===== config.mk =====
export PLATFORM = ihp-sg13g2
export DESIGN_NAME = seg7_scan_decoder
export DESIGN_NICKNAME = d
export VERILOG_FILES = /design/src/rtl/seg7_pkg.sv /design/src/rtl/seg7_pattern_to_bcd.sv /design/src/rtl/seg7_scan_decoder.sv
export SDC_FILE = /design/constraint.sdc
export NUM_CORES = 1
export LEC_CHECK = 0
export BUFFER_PORTS_ARGS = -buffer_cell sg13g2_buf_2
export CAP_MARGIN = 40
export CORE_UTILIZATION = 40
export DETAILED_ROUTE_END_ITERATION = 8
export GPL_TIMING_DRIVEN = 1
export PLACE_DENSITY_LB_ADDON = 0.15
export SLEW_MARGIN = 20
export SYNTH_ARGS = -nofsm -noshare
export SYNTH_HDL_FRONTEND = slang
export SYNTH_HIERARCHICAL = 1
export SYNTH_SLANG_ARGS = --single-unit

===== constraint.sdc =====
create_clock -name i_clk -period 2 [get_ports i_clk]
set_clock_uncertainty 0.1 [all_clocks]
set_input_delay 0.2 -clock i_clk [delete_from_list [all_inputs] [get_ports i_clk]]
set_output_delay 0.2 -clock i_clk [all_outputs]
set_load 0.01 [all_outputs]

===== src/rtl/seg7_pkg.sv =====
// seg7_pkg
// Shared definitions for the 7-segment display path (encoder and scan decoder).
//   SEG_0..SEG_9, SEG_OFF : common-cathode segment patterns, bit 6..0 = a..g
//   BCD_BLANK             : nibble used for a dark digit
//   scan_state_e          : scan decoder FSM states
package seg7_pkg;

    localparam logic [6:0] SEG_0   = 7'b1111110;
    localparam logic [6:0] SEG_1   = 7'b0110000;
    localparam logic [6:0] SEG_2   = 7'b1101101;
    localparam logic [6:0] SEG_3   = 7'b1111001;
    localparam logic [6:0] SEG_4   = 7'b0110011;
    localparam logic [6:0] SEG_5   = 7'b1011011;
    localparam logic [6:0] SEG_6   = 7'b1011111;
    localparam logic [6:0] SEG_7   = 7'b1110000;
    localparam logic [6:0] SEG_8   = 7'b1111111;
    localparam logic [6:0] SEG_9   = 7'b1111011;
    localparam logic [6:0] SEG_OFF = 7'b0000000;

    localparam logic [3:0] BCD_BLANK = 4'hF;

    typedef enum logic [1:0] {
        HUNT   = 2'd0,
        SETTLE = 2'd1,
        CAPTD  = 2'd2
    } scan_state_e;

    // Exactly one digit enable active; 00 is idle and 11 is ghosting.
    function automatic logic isOneHot2(input logic [1:0] dig);
        return dig[1] ^ dig[0];
    endfunction

endpackage


===== src/rtl/seg7_pattern_to_bcd.sv =====
// seg7_pattern_to_bcd
// Combinational inverse of the BCD->7-segment encoder.
//   i_seg   in  7  segment pattern, bit 6..0 = a..g
//   o_legal out 1  pattern is a digit 0..9 or fully blank
//   o_bcd   out 4  decoded digit, BCD_BLANK for blank or illegal patterns
module seg7_pattern_to_bcd
    import seg7_pkg::*;
(
    input  logic [6:0] i_seg,
    output logic       o_legal,
    output logic [3:0] o_bcd
);

    always_comb begin
        o_legal = 1'b1;
        o_bcd   = BCD_BLANK;
        case (i_seg)
            SEG_0:   o_bcd = 4'd0;
            SEG_1:   o_bcd = 4'd1;
            SEG_2:   o_bcd = 4'd2;
            SEG_3:   o_bcd = 4'd3;
            SEG_4:   o_bcd = 4'd4;
            SEG_5:   o_bcd = 4'd5;
            SEG_6:   o_bcd = 4'd6;
            SEG_7:   o_bcd = 4'd7;
            SEG_8:   o_bcd = 4'd8;
            SEG_9:   o_bcd = 4'd9;
            SEG_OFF: o_bcd = BCD_BLANK;
            default: o_legal = 1'b0;
        endcase
    end

endmodule


===== src/rtl/seg7_scan_decoder.sv =====
// seg7_scan_decoder
// Monitors a 2-digit multiplexed segment bus, accepts each digit only after it has
// been stable for STABLE_CYC samples, decodes it and commits a tens/units pair once
// both digits have been captured.
//   i_clk   in  1  clock, rising edge
//   i_rst   in  1  asynchronous active-high reset
//   i_seg   in  7  segment bus a..g, active high
//   i_dig   in  2  digit enables, [1]=tens, [0]=units
//   o_tens  out 4  last committed tens digit (BCD_BLANK = blank)
//   o_units out 4  last committed units digit (BCD_BLANK = blank)
//   o_valid out 1  a commit happened within the last TIMEOUT_CYC cycles
//   o_upd   out 1  one-cycle pulse per commit
//   o_err   out 1  one-cycle pulse when a stable illegal pattern is captured
module seg7_scan_decoder
    import seg7_pkg::*;
#(
    parameter int STABLE_CYC  = 4,
    parameter int TIMEOUT_CYC = 1000
) (
    input  logic       i_clk,
    input  logic       i_rst,
    input  logic [6:0] i_seg,
    input  logic [1:0] i_dig,
    output logic [3:0] o_tens,
    output logic [3:0] o_units,
    output logic       o_valid,
    output logic       o_upd,
    output logic       o_err
);

    localparam int CNT_W = $clog2(STABLE_CYC + 1);
    localparam int WD_W  = $clog2(TIMEOUT_CYC + 1);
    localparam logic [CNT_W-1:0] CNT_LAST = CNT_W'(STABLE_CYC - 1);
    localparam logic [CNT_W-1:0] CNT_MAX  = CNT_W'(STABLE_CYC);
    localparam logic [WD_W-1:0]  WD_LAST  = WD_W'(TIMEOUT_CYC - 1);
    localparam logic [WD_W-1:0]  WD_MAX   = WD_W'(TIMEOUT_CYC);

    scan_state_e      r_state;
    scan_state_e      w_nextState;
    logic [8:0]       r_ref;
    logic [CNT_W-1:0] r_cnt;
    logic [WD_W-1:0]  r_wd;
    logic [3:0]       r_slotTens;
    logic [3:0]       r_slotUnits;
    logic             r_flagTens;
    logic             r_flagUnits;
    logic [3:0]       r_tens;
    logic [3:0]       r_units;
    logic             r_valid;
    logic             r_upd;
    logic             r_err;

    logic [8:0]       w_sample;
    logic             w_match;
    logic             w_oneHot;
    logic             w_loadRef;
    logic             w_cntInc;
    logic             w_capture;
    logic             w_commit;
    logic             w_legal;
    logic [3:0]       w_bcd;

    assign w_sample = {i_seg, i_dig};
    assign w_match  = (w_sample == r_ref);
    assign w_oneHot = isOneHot2(i_dig);
    assign w_commit = r_flagTens & r_flagUnits;

    // REF holds the sample being settled, so at capture time its segment field is
    // the pattern to decode and its digit field selects the slot.
    seg7_pattern_to_bcd u_decode (
        .i_seg   (r_ref[8:2]),
        .o_legal (w_legal),
        .o_bcd   (w_bcd)
    );

    always_ff @(posedge i_clk or posedge i_rst) begin
        if (i_rst) r_state <= HUNT;
        else       r_state <= w_nextState;
    end

    // The HUNT sample counts as the first of the STABLE_CYC identical samples, so
    // capture fires on the edge where the counter would reach STABLE_CYC.
    always_comb begin
        w_nextState = r_state;
        w_loadRef   = 1'b0;
        w_cntInc    = 1'b0;
        w_capture   = 1'b0;
        case (r_state)
            HUNT: begin
                if (w_oneHot) begin
                    w_loadRef   = 1'b1;
                    w_nextState = SETTLE;
                end
            end
            SETTLE: begin
                if (w_match) begin
                    w_cntInc = 1'b1;
                    if (r_cnt >= CNT_LAST) begin
                        w_capture   = 1'b1;
                        w_nextState = CAPTD;
                    end
                end else if (w_oneHot) begin
                    w_loadRef = 1'b1;
                end else begin
                    w_nextState = HUNT;
                end
            end
            CAPTD: begin
                if (!w_match) w_nextState = HUNT;
            end
            default: w_nextState = HUNT;
        endcase
    end

    always_ff @(posedge i_clk or posedge i_rst) begin
        if (i_rst) begin
            r_ref <= '0;
            r_cnt <= '0;
        end else if (w_loadRef) begin
            r_ref <= w_sample;
            r_cnt <= CNT_W'(1);
        end else if (w_cntInc && (r_cnt != CNT_MAX)) begin
            r_cnt <= r_cnt + CNT_W'(1);
        end
    end

    // Capture and commit never coincide: capture only leaves SETTLE, and the commit
    // edge always follows the capture edge while the FSM is already in CAPTD.
    always_ff @(posedge i_clk or posedge i_rst) begin
        if (i_rst) begin
            r_slotTens  <= BCD_BLANK;
            r_slotUnits <= BCD_BLANK;
            r_flagTens  <= 1'b0;
            r_flagUnits <= 1'b0;
            r_tens      <= BCD_BLANK;
            r_units     <= BCD_BLANK;
            r_upd       <= 1'b0;
            r_err       <= 1'b0;
        end else begin
            r_upd <= 1'b0;
            r_err <= 1'b0;
            if (w_commit) begin
                r_tens      <= r_slotTens;
                r_units     <= r_slotUnits;
                r_flagTens  <= 1'b0;
                r_flagUnits <= 1'b0;
                r_upd       <= 1'b1;
            end
            if (w_capture) begin
                if (!w_legal) begin
                    r_err <= 1'b1;
                end else if (r_ref[1]) begin
                    r_slotTens <= w_bcd;
                    r_flagTens <= 1'b1;
                end else begin
                    r_slotUnits <= w_bcd;
                    r_flagUnits <= 1'b1;
                end
            end
        end
    end

    // Watchdog saturates at TIMEOUT_CYC; a commit on the expiry edge takes priority.
    always_ff @(posedge i_clk or posedge i_rst) begin
        if (i_rst) begin
            r_wd    <= '0;
            r_valid <= 1'b0;
        end else if (w_commit) begin
            r_wd    <= '0;
            r_valid <= 1'b1;
        end else if (r_wd != WD_MAX) begin
            r_wd <= r_wd + WD_W'(1);
            if (r_wd == WD_LAST) r_valid <= 1'b0;
        end
    end

    assign o_tens  = r_tens;
    assign o_units = r_units;
    assign o_valid = r_valid;
    assign o_upd   = r_upd;
    assign o_err   = r_err;

endmodule


==> flow_metrics.env, run 1 <==
export IMPL_rows=26
export IMPL_fp_coreArea_sq_mm=0.00991
export IMPL_drc=0
export IMPL_drive_gt1_frac=0.126
export IMPL_grt_pass1_wl_mm=9.96
export IMPL_clkSinkCount=45
export IMPL_fanout_violations=0
export IMPL_synthMuxAreaShare=0.0578
export IMPL_io_pin_count=22
export IMPL_worstPathArrival_ps=1740
export IMPL_area_growth_pct=10.5
export IMPL_synth_compound_area_share=0.0971
export IMPL_rsz0062_at_grt="no"
export IMPL_hp_class="input port to flip-flop"
export IMPL_critPathMaxFanout=8
export IMPL_status="complete, no violations"
export IMPL_final_cell_mix="45 x dfrbpq_1, 31 x inv_1, 25 x o21ai_1"
export IMPL_nets=296
export IMPL_dp_hpwl_mm=4.52
export IMPL_syn_instance_count=237
export IMPL_die_h_microns=136
export IMPL_setup_viol=0
export IMPL_r2r_start="r_ref[5]$_DFFE_PP0P_"
export IMPL_ant_nets=0
export IMPL_critPathLaunchType="flip-flop"
export IMPL_num_vias=1669
export IMPL_numCtsBuffers=9
export IMPL_synth_top_cell_by_area="dfrbpq_1"
export IMPL_yosys_area_share_simple=0.186
export IMPL_taps=0
export IMPL_final_common_cell="dfrbpq_1"
export IMPL_clkLatencyLatePin_ps=230
export IMPL_cp_startpoint="r_ref[5]$_DFFE_PP0P_"
export IMPL_initial_core_util=0.415
export IMPL_maxSlewViolCount=0
export IMPL_fin_crit_ps=1750
export IMPL_finalSetupTns_ps=0
export IMPL_cts_root_buf="buf_4"
export IMPL_period_share=0.873
export IMPL_ys_ff_latch=45
export IMPL_grt_ovfl_total=0
export IMPL_min_delay_start="i_dig[0]"
export IMPL_power_density_mw_per_mm2=389
export IMPL_syn_area_per_cell_sq_um=17.3
export IMPL_holdBufCountCts=0
export IMPL_yosys_warnings=4
export IMPL_cap_violations=0
export IMPL_placedCellCount=274
export IMPL_hold_viol=0
export IMPL_first_iter_violations=70
export IMPL_synthTopCellsByArea="dfrbpq_1 54%, o21ai_1 5.5%, mux2_1 5.3%, xor2_1 4.9%, nand2_1 3.9%"
export IMPL_grt_max_degree=9
export IMPL_antenna_found_initial=0
export IMPL_place_congestion=0.468
export IMPL_synth_comb_area_leader="simple AND/OR/NAND/NOR gates"
export IMPL_slew_headroom=0.896
export IMPL_via_per_inst=5.84
export IMPL_max_freq_mhz=573
export IMPL_cts_tree="built"
export IMPL_synth_xor_xnor_area_share=0.0671
export IMPL_clock_path_buffers=2
export IMPL_path_clk_slew_ps=50
export IMPL_ir_drop_mv=4.29
export IMPL_worst_pin_slew_ps=260
export IMPL_cp_data_required_time_ps=2000
export IMPL_synth_top_area_frac=0.536
export IMPL_numPortBuffers=21
export IMPL_leakage_nw=353
export IMPL_crit_type="flip-flop to flip-flop"
export IMPL_ctsResizeCount=0
export IMPL_nFillCells=595
export IMPL_regArea_sq_mm=0.00220
export IMPL_wl_per_cell_microns=20.4
export IMPL_seq_area_frac_synth=0.536
export IMPL_num_antenna_cells=0
export IMPL_grt_total_usage=0.0484
export IMPL_dieWidth_microns=136
export IMPL_routed_wl_mm=5.84
export IMPL_dr_pass1_iters=4
export IMPL_multi_input_area_sq_mm=0.00168
export IMPL_h_tree_depth=3
export IMPL_syn_area_sq_mm=0.00411
export IMPL_cts_setup_buffers=0
export IMPL_die_area_sq_mm=0.0186
export IMPL_final_cells=286
export IMPL_syn_nets=248
export IMPL_synth_distinct_cells=32
export IMPL_worstSetupEndpointType="flip-flop"
export IMPL_first_global_vias=1745
through the flow:
step           setup WS [ps]  power (mW)   util  hold slack, ps  instance area (sq um)
6_report                 255        1.77  0.458            33.7                   4540
5_1_grt                 81.5        1.84  0.458            9.88                   4540
4_1_cts                  250        1.79  0.458            24.1                   4540
3_5_place_dp             268        1.42  0.444             178                   4390
3_3_place_gp             311        1.42  0.444             177                   4390
2_1_floorplan            509        1.38      -             163                   4110
layout make-up:
cell class	instances	area share
Multi-Input combinational cell	157	0.370
Clock inverter	3	0.00360
Timing Repair Buffer	44	0.0791
Inverter	28	0.0336
Clock buffer	9	0.0288
Sequential cell	45	0.485
cells in the mapped netlist:
library cell / count
and2_1: 1
and3_1: 2
buf_1: 4
or2_2: 2
nor4_2: 1
nand2b_1: 3
or4_1: 3
inv_1: 28
nand2_1: 22
a22oi_1: 3
nand2_2: 1
mux2_1: 12
buf_8: 1
nand4_1: 4
nand3b_1: 1
or3_1: 3
o21ai_1: 25
nor2b_1: 3
or2_1: 2
buf_2: 1
xor2_1: 14
xnor2_1: 5
mux2_2: 1
nand3_1: 6
dfrbpq_1: 45
buf_4: 1
nor2_1: 17
nor3_1: 9
nor4_1: 3
a21oi_1: 7
a21o_1: 6
and4_1: 1
worst paths after layout:
path | depth (start not counted) | slack, ps | endpoint
max | 10 | 250 | r_slotTens[0]$_DFFE_PP1P_
min | 2 | 30 | r_ref[1]$_DFFE_PP0P_
max reg2reg | 10 | 250 | r_slotTens[0]$_DFFE_PP1P_
min reg2reg | 2 | 190 | o_units[0]$_DFFE_PP1P_
max in group asynchronous | 4 | 1140 | o_tens[2]$_DFFE_PP1P_
min in group asynchronous | 2 | 240 | r_ref[7]$_DFFE_PP0P_
logic make-up after synthesis:
logic type	Yosys count
simple gates	84
xor+xnor	19
buf+inv	35
flops	45
compound gates	41
mux	13
metal layers:
layer	part of all wire	routed length, microns	track usage	up-vias
Metal1	-	-	-	928
Metal2	0.52	3020	0.118	727
Metal3	0.48	2780	0.0799	14
Metal4	0.0070	41	0	0
Metal5	0	0	0	-
where the power goes:
part	internal [mW]	switching, mW
clock	0.170	0.195
sequential	1.23	0.0267
combinational	0.0690	0.0760
total	1.47	0.297
registers in the layout, indices dropped and copies added, names as in the netlist, 2 cells and up:
signal / flops
o_units: 4
r_wd: 10
r_slotUnits: 4
r_cnt: 3
r_ref: 9
r_state: 2
o_tens: 4
r_slotTens: 4
critical path: stages, from the launching register on:
cell      delay [ps]
dfrbpq_1         260
buf_1            140
and2_1           110
a22oi_1           60
o21ai_1          200
or3_1            170
nand2_1           60
nor3_1            90
nand4_1          160
buf_1            170
o21ai_1          100
(Power assumes the default switching activity.)
==> run 2: changes to the inputs <==
- ABC_AREA: unset -> 1
- GPL_ROUTABILITY_DRIVEN: unset -> 0
- MAX_ROUTING_LAYER: unset -> Metal4
==> flow_metrics.env, run 2 <==
export IMPL_status="complete, no violations"
export IMPL_nets=362
export IMPL_grtUsagemetal4=0
export IMPL_h_tree_depth=3
export IMPL_dp_hpwl_mm=5.04
export IMPL_cpLargestDelayFamily="simple AND/OR/NAND/NOR gates"
export IMPL_path_buf_inv=0
export IMPL_die_h_microns=139
export IMPL_grt_ovfl_total=0
export IMPL_cp_common_cell="nand2_1"
export IMPL_maxSlewViolCount=0
export IMPL_yosys_warnings=4
export IMPL_rsz0062_at_grt="no"
export IMPL_worstPathArrival_ps=1540
export IMPL_cap_violations=0
export IMPL_ant_nets=0
export IMPL_critPathLaunchType="flip-flop"
export IMPL_grt_max_degree=9
export IMPL_clock_path_buffers=2
export IMPL_routed_wl_mm=6.64
export IMPL_grt_total_usage=0.0690
export IMPL_numPortBuffers=21
export IMPL_num_antenna_cells=0
export IMPL_worstPathCellList="xnor2_1, nand2_1, nor2b_1, nand2_2, nor3_2, nand4_1, nand2_1, nand2_1"
export IMPL_syn_nets=321
export IMPL_fp_coreArea_sq_mm=0.0106
export IMPL_numCtsBuffers=9
export IMPL_period_share=0.759
export IMPL_io_pin_count=22
export IMPL_num_vias=1957
export IMPL_fin_hold_ws_ps=41.2
export IMPL_use_metal2=0.122
export IMPL_hp_class="input port to flip-flop"
export IMPL_synthFlopType="dfrbpq_1"
export IMPL_synth_top_area_frac=0.505
export IMPL_first_iter_violations=92
export IMPL_syn_area_per_cell_sq_um=14.1
export IMPL_synth_top_cell_by_area="dfrbpq_1"
export IMPL_largest_register="r_wd"
export IMPL_antenna_found_initial=0
export IMPL_setup_viol=0
export IMPL_syn_area_sq_mm=0.00437
export IMPL_final_cell_mix="70 x nand2_1, 45 x inv_1, 45 x dfrbpq_1"
export IMPL_via_per_inst=5.56
export IMPL_cts_tree="built"
export IMPL_ctsResizeCount=0
export IMPL_path_clk_slew_ps=50
export IMPL_leakage_nw=378
export IMPL_die_area_sq_mm=0.0195
export IMPL_max_freq_mhz=659
export IMPL_area_growth_pct=9.10
export IMPL_yosysMostFrequentCell="nand2_1"
export IMPL_synth_distinct_cells=25
export IMPL_fanout_violations=0
export IMPL_worstSetupEndpointType="flip-flop"
export IMPL_syn_instance_count=310
export IMPL_largest_registers="r_wd: 10 flops, r_ref: 9 flops"
export IMPL_drc=0
export IMPL_largest_register_ff_count=10
export IMPL_finalSetupTns_ps=0
export IMPL_initial_core_util=0.411
export IMPL_synth_common_cells="70 x nand2_1, 45 x dfrbpq_1, 42 x inv_1, 42 x nor2_1, 17 x nand3_1"
export IMPL_clkSinkCount=45
export IMPL_cp_data_required_time_ps=2020
export IMPL_wl_per_cell_microns=18.9
export IMPL_crit_type="flip-flop to flip-flop"
export IMPL_worst_pin_slew_ps=328
export IMPL_cts_setup_buffers=0
export IMPL_holdBufCountCts=0
export IMPL_dr_pass1_iters=4
export IMPL_slew_headroom=0.869
export IMPL_use_metal3=0.0811
export IMPL_postLayoutCoreUtil=0.448
export IMPL_taps=0
export IMPL_final_common_cell="nand2_1"
export IMPL_critPathMaxFanout=7
export IMPL_power_density_mw_per_mm2=472
export IMPL_grt_busiest_layer="Metal2"
export IMPL_cts_root_buf="buf_4"
export IMPL_clkLatencyLatePin_ps=230
export IMPL_cp_slowest_cell="nand4_1"
export IMPL_ir_drop_mv=4.36
export IMPL_first_global_vias=1942
export IMPL_grt_pass1_wl_mm=10.9
export IMPL_hold_viol=0
export IMPL_synthTopCellsByArea="dfrbpq_1 50%, nand2_1 12%, nor2_1 7.0%, inv_1 5.2%, nand3_1 3.5%"
export IMPL_seq_area_frac_synth=0.505
export IMPL_ys_ff_latch=45
export IMPL_fin_crit_ps=1520
export IMPL_critical_path_max_stage_delay_ps=340
export IMPL_drive_gt1_frac=0.165
export IMPL_rows=27
export IMPL_dieWidth_microns=139
[run 2: cell types whose count changed after synthesis, sizes merged, moves of 4 or more]
cell / delta
xor2: -12
nor3: +7
nor2: +30
or2: -4
a21oi: +7
mux2: -13
o21ai: -9
nand3: +11
buf: -4
nand2: +55
a21o: -6
inv: +23
[run 2: cells by family (layout without fill, tap and decap cells)]
kind of cell	count (synthesis)	count (layout)	share of synthesized area
buffers and inverters	54	96	0.0765
and+or+nand+nor	173	173	0.330
DFF	45	45	0.505
AOI/OAI and AO/OA	31	31	0.0657
xor gates and xnor gates	7	7	0.0233
[run 2: report_power, final]
group / switching, mW / total [mW] / internal, mW
combinational: 0.276 / 0.440 / 0.164
sequential: 0.0957 / 1.43 / 1.33
clock: 0.206 / 0.376 / 0.170
[run 2: layout make-up]
cell class	count	area [sq um]
clock buffers	9	131
clock inverters	3	16.3
fillers	686	5870
inverters	51	305
multi-input cells	211	1830
flip-flops and latches	45	2200
repair buffers	33	279
[run 2: worst reg2reg max path, delay by kind of cell, from the launching register on]
kind / cells / stage delay [ps]
AND/OR/NAND/NOR: 7 / 930
flip-flops: 1 / 250
XOR/XNOR: 1 / 130
[run 2: path summary, 6_finish.rpt]
path / start / endpoint / slack [ps] / cells past startpoint
max: r_ref[3]$_DFFE_PP0P_ / r_slotTens[1]$_DFFE_PP1P_ / 480 / 8
min: i_seg[3] / r_ref[5]$_DFFE_PP0P_ / 40 / 3
max reg2reg: r_ref[3]$_DFFE_PP0P_ / r_slotTens[1]$_DFFE_PP1P_ / 480 / 8
min reg2reg: r_slotTens[0]$_DFFE_PP1P_ / r_slotTens[0]$_DFFE_PP1P_ / 190 / 2
max in group asynchronous: i_rst / r_wd[1]$_DFFE_PP0P_ / 1100 / 4
min in group asynchronous: i_rst / r_ref[0]$_DFFE_PP0P_ / 240 / 2
[run 2: metrics by stage]
stage | setup WS, ps | area [sq um] | std cells | power, mW
after floorplan | 707 | 4370 | 310 | 1.78
after global placement | 507 | 4620 | 340 | 1.88
after detailed placement | 482 | 4620 | 340 | 1.89
after CTS | 452 | 4760 | 352 | 2.27
after global routing | 283 | 4760 | 352 | 2.38
final | 482 | 4760 | 352 | 2.25
[run 2: per-layer routing]
| layer | vias up | wire length (microns) |
|---|---|---|
| Metal1 | 1090 | - |
| Metal2 | 849 | 3480 |
| Metal3 | 18 | 3110 |
| Metal4 | 0 | 50 |
| Metal5 | - | 0 |
==> run 3: changes to the inputs <==
- ABC_AREA: 1 -> 0
- clock period: 2 -> 1.4 ns (I/O delays scaled with it)
==> flow_metrics.env, run 3 (synthesis gave the netlist of run 1 again) <==
export IMPL_status="finished, violations left"
export IMPL_failed_checks="setup timing"
export IMPL_power_density_mw_per_mm2=527
export IMPL_maxSlewViolCount=0
export IMPL_die_area_sq_mm=0.0186
export IMPL_grt_ovfl_total=0
export IMPL_hold_viol=0
export IMPL_nets=347
export IMPL_clock_path_buffers=2
export IMPL_cts_tree="built"
export IMPL_slew_headroom=0.904
export IMPL_fanout_violations=0
export IMPL_multi_input_area_sq_mm=0.00172
export IMPL_crit_type="flip-flop to flip-flop"
export IMPL_critPathMaxFanout=5
export IMPL_clkSinkCount=45
export IMPL_fin_crit_ps=1630
export IMPL_num_antenna_cells=0
export IMPL_critPathLaunchType="flip-flop"
export IMPL_fin_hold_ws_ps=22.5
export IMPL_die_h_microns=136
export IMPL_grt_total_usage=0.0714
export IMPL_max_freq_mhz=615
export IMPL_dr_pass1_iters=4
export IMPL_worstSetupEndpointType="flip-flop"
export IMPL_ir_drop_mv=5.16
export IMPL_worst_pin_slew_ps=241
export IMPL_layout_setup_ws_ps=-226
export IMPL_regArea_sq_mm=0.00222
export IMPL_dr_wl_metal4_microns=102
export IMPL_leakage_nw=320
export IMPL_first_iter_violations=73
export IMPL_numCtsBuffers=9
export IMPL_grt_pass1_wl_mm=10.6
export IMPL_cts_root_buf="buf_4"
export IMPL_h_tree_depth=3
export IMPL_numPortBuffers=21
export IMPL_ant_nets=0
export IMPL_path_clk_slew_ps=50
export IMPL_largest_registers="r_wd: 10 flops, r_ref: 9 flops"
export IMPL_largest_register_ff_count=10
export IMPL_rsz0062_at_grt="yes"
export IMPL_dp_hpwl_mm=4.60
export IMPL_initial_core_util=0.415
export IMPL_num_vias=1832
export IMPL_worstPathArrival_ps=1630
export IMPL_period_share=1.16
export IMPL_final_cell_mix="57 x buf_1, 38 x dfrbpq_1, 33 x buf_2"
export IMPL_largest_register="r_wd"
export IMPL_drc=0
export IMPL_antenna_found_initial=0
export IMPL_cp_data_required_time_ps=1410
export IMPL_setup_viol=10
export IMPL_via_per_inst=5.37
export IMPL_cap_violations=0
export IMPL_hp_class="input port to flip-flop"
export IMPL_grt_max_degree=9
export IMPL_wl_per_cell_microns=19.2
export IMPL_fp_coreArea_sq_mm=0.00991
export IMPL_first_global_vias=1895
export IMPL_routed_wl_mm=6.55
export IMPL_dieWidth_microns=136
export IMPL_drive_gt1_frac=0.191
export IMPL_route_metal3_wl_mm=2.81
export IMPL_area_growth_pct=24.4
export IMPL_nFillCells=592
export IMPL_place_ws_ps=-96.7
export IMPL_metal2_length_mm=3.63
export IMPL_io_pin_count=22
export IMPL_final_common_cell="buf_1"
export IMPL_rows=26
export IMPL_clkLatencyLatePin_ps=230
export IMPL_taps=0
run 3: final cells by class:
| class | count | share of cell area |
|---|---|---|
| Inverter | 28 | 0.0298 |
| Multi-Input combinational cell | 157 | 0.336 |
| Clock inverter | 3 | 0.00319 |
| Clock buffer | 13 | 0.0312 |
| Timing Repair Buffer | 95 | 0.166 |
| Sequential cell | 45 | 0.433 |
run 3: per-stage QoR:
step,power [mW],utilization,cell area (sq um),cells,setup TNS [ps]
3_3_place_gp,2.07,0.467,4620,300,-1060
4_1_cts,2.66,0.499,4940,331,-845
5_1_grt,2.80,0.516,5110,341,-3340
2_1_floorplan,1.97,-,4140,237,0
3_5_place_dp,2.07,0.467,4620,300,-918
6_report,2.69,0.516,5110,341,-2030
run 3: worst paths after layout:
kind / startpoint / to / slack [ps] / cells past startpoint
worst max-delay path: r_ref[2]$_DFFE_PP0P_ / r_slotUnits[3]$_DFFE_PP1P_ / -230 / 10
min in group asynchronous: i_rst / r_ref[7]$_DFFE_PP0P_ / 180 / 3
worst max register to register: r_ref[2]$_DFFE_PP0P_ / r_slotUnits[3]$_DFFE_PP1P_ / -230 / 10
worst min register to register: r_slotTens[2]$_DFFE_PP1P_ / r_slotTens[2]$_DFFE_PP1P_ / 190 / 2
worst min-delay path: i_seg[0] / r_ref[2]$_DFFE_PP0P_ / 20 / 2
max in group asynchronous: i_rst / o_err$_DFF_PP0_ / 700 / 4
run 3: worst max-delay path, cell delays in order (launching register included):
cell and delay, ps:
dfrbpq_2 210, buf_8 80, nor3_2 110, buf_1 100
a22oi_1 90, o21ai_1 140, or3_1 150, buf_1 90
inv_1 30, or4_1 240, mux2_1 170
run 3: where the power goes:
part | internal [mW] | switching, mW
sequential | 1.77 | 0.0389
clock | 0.275 | 0.297
combinational | 0.176 | 0.142
total | 2.22 | 0.477
run 3: repair_timing:
action / in CTS / in global routing
setup buffers: 12 / 9
pin swaps: 0 / 11
setup endpoints to repair: 17 / 22
endpoints found under the hold margin: 4 / 2
gates cloned: 0 / 0
resized for setup: 3 / 12
hold buffers: 3 / 2
run 3: metal layers:
| layer | track usage | share of wire |
|---|---|---|
| Metal3 | 0.0829 | 0.43 |
| Metal5 | - | 0 |
| Metal2 | 0.128 | 0.55 |
| Metal4 | 0 | 0.016 |
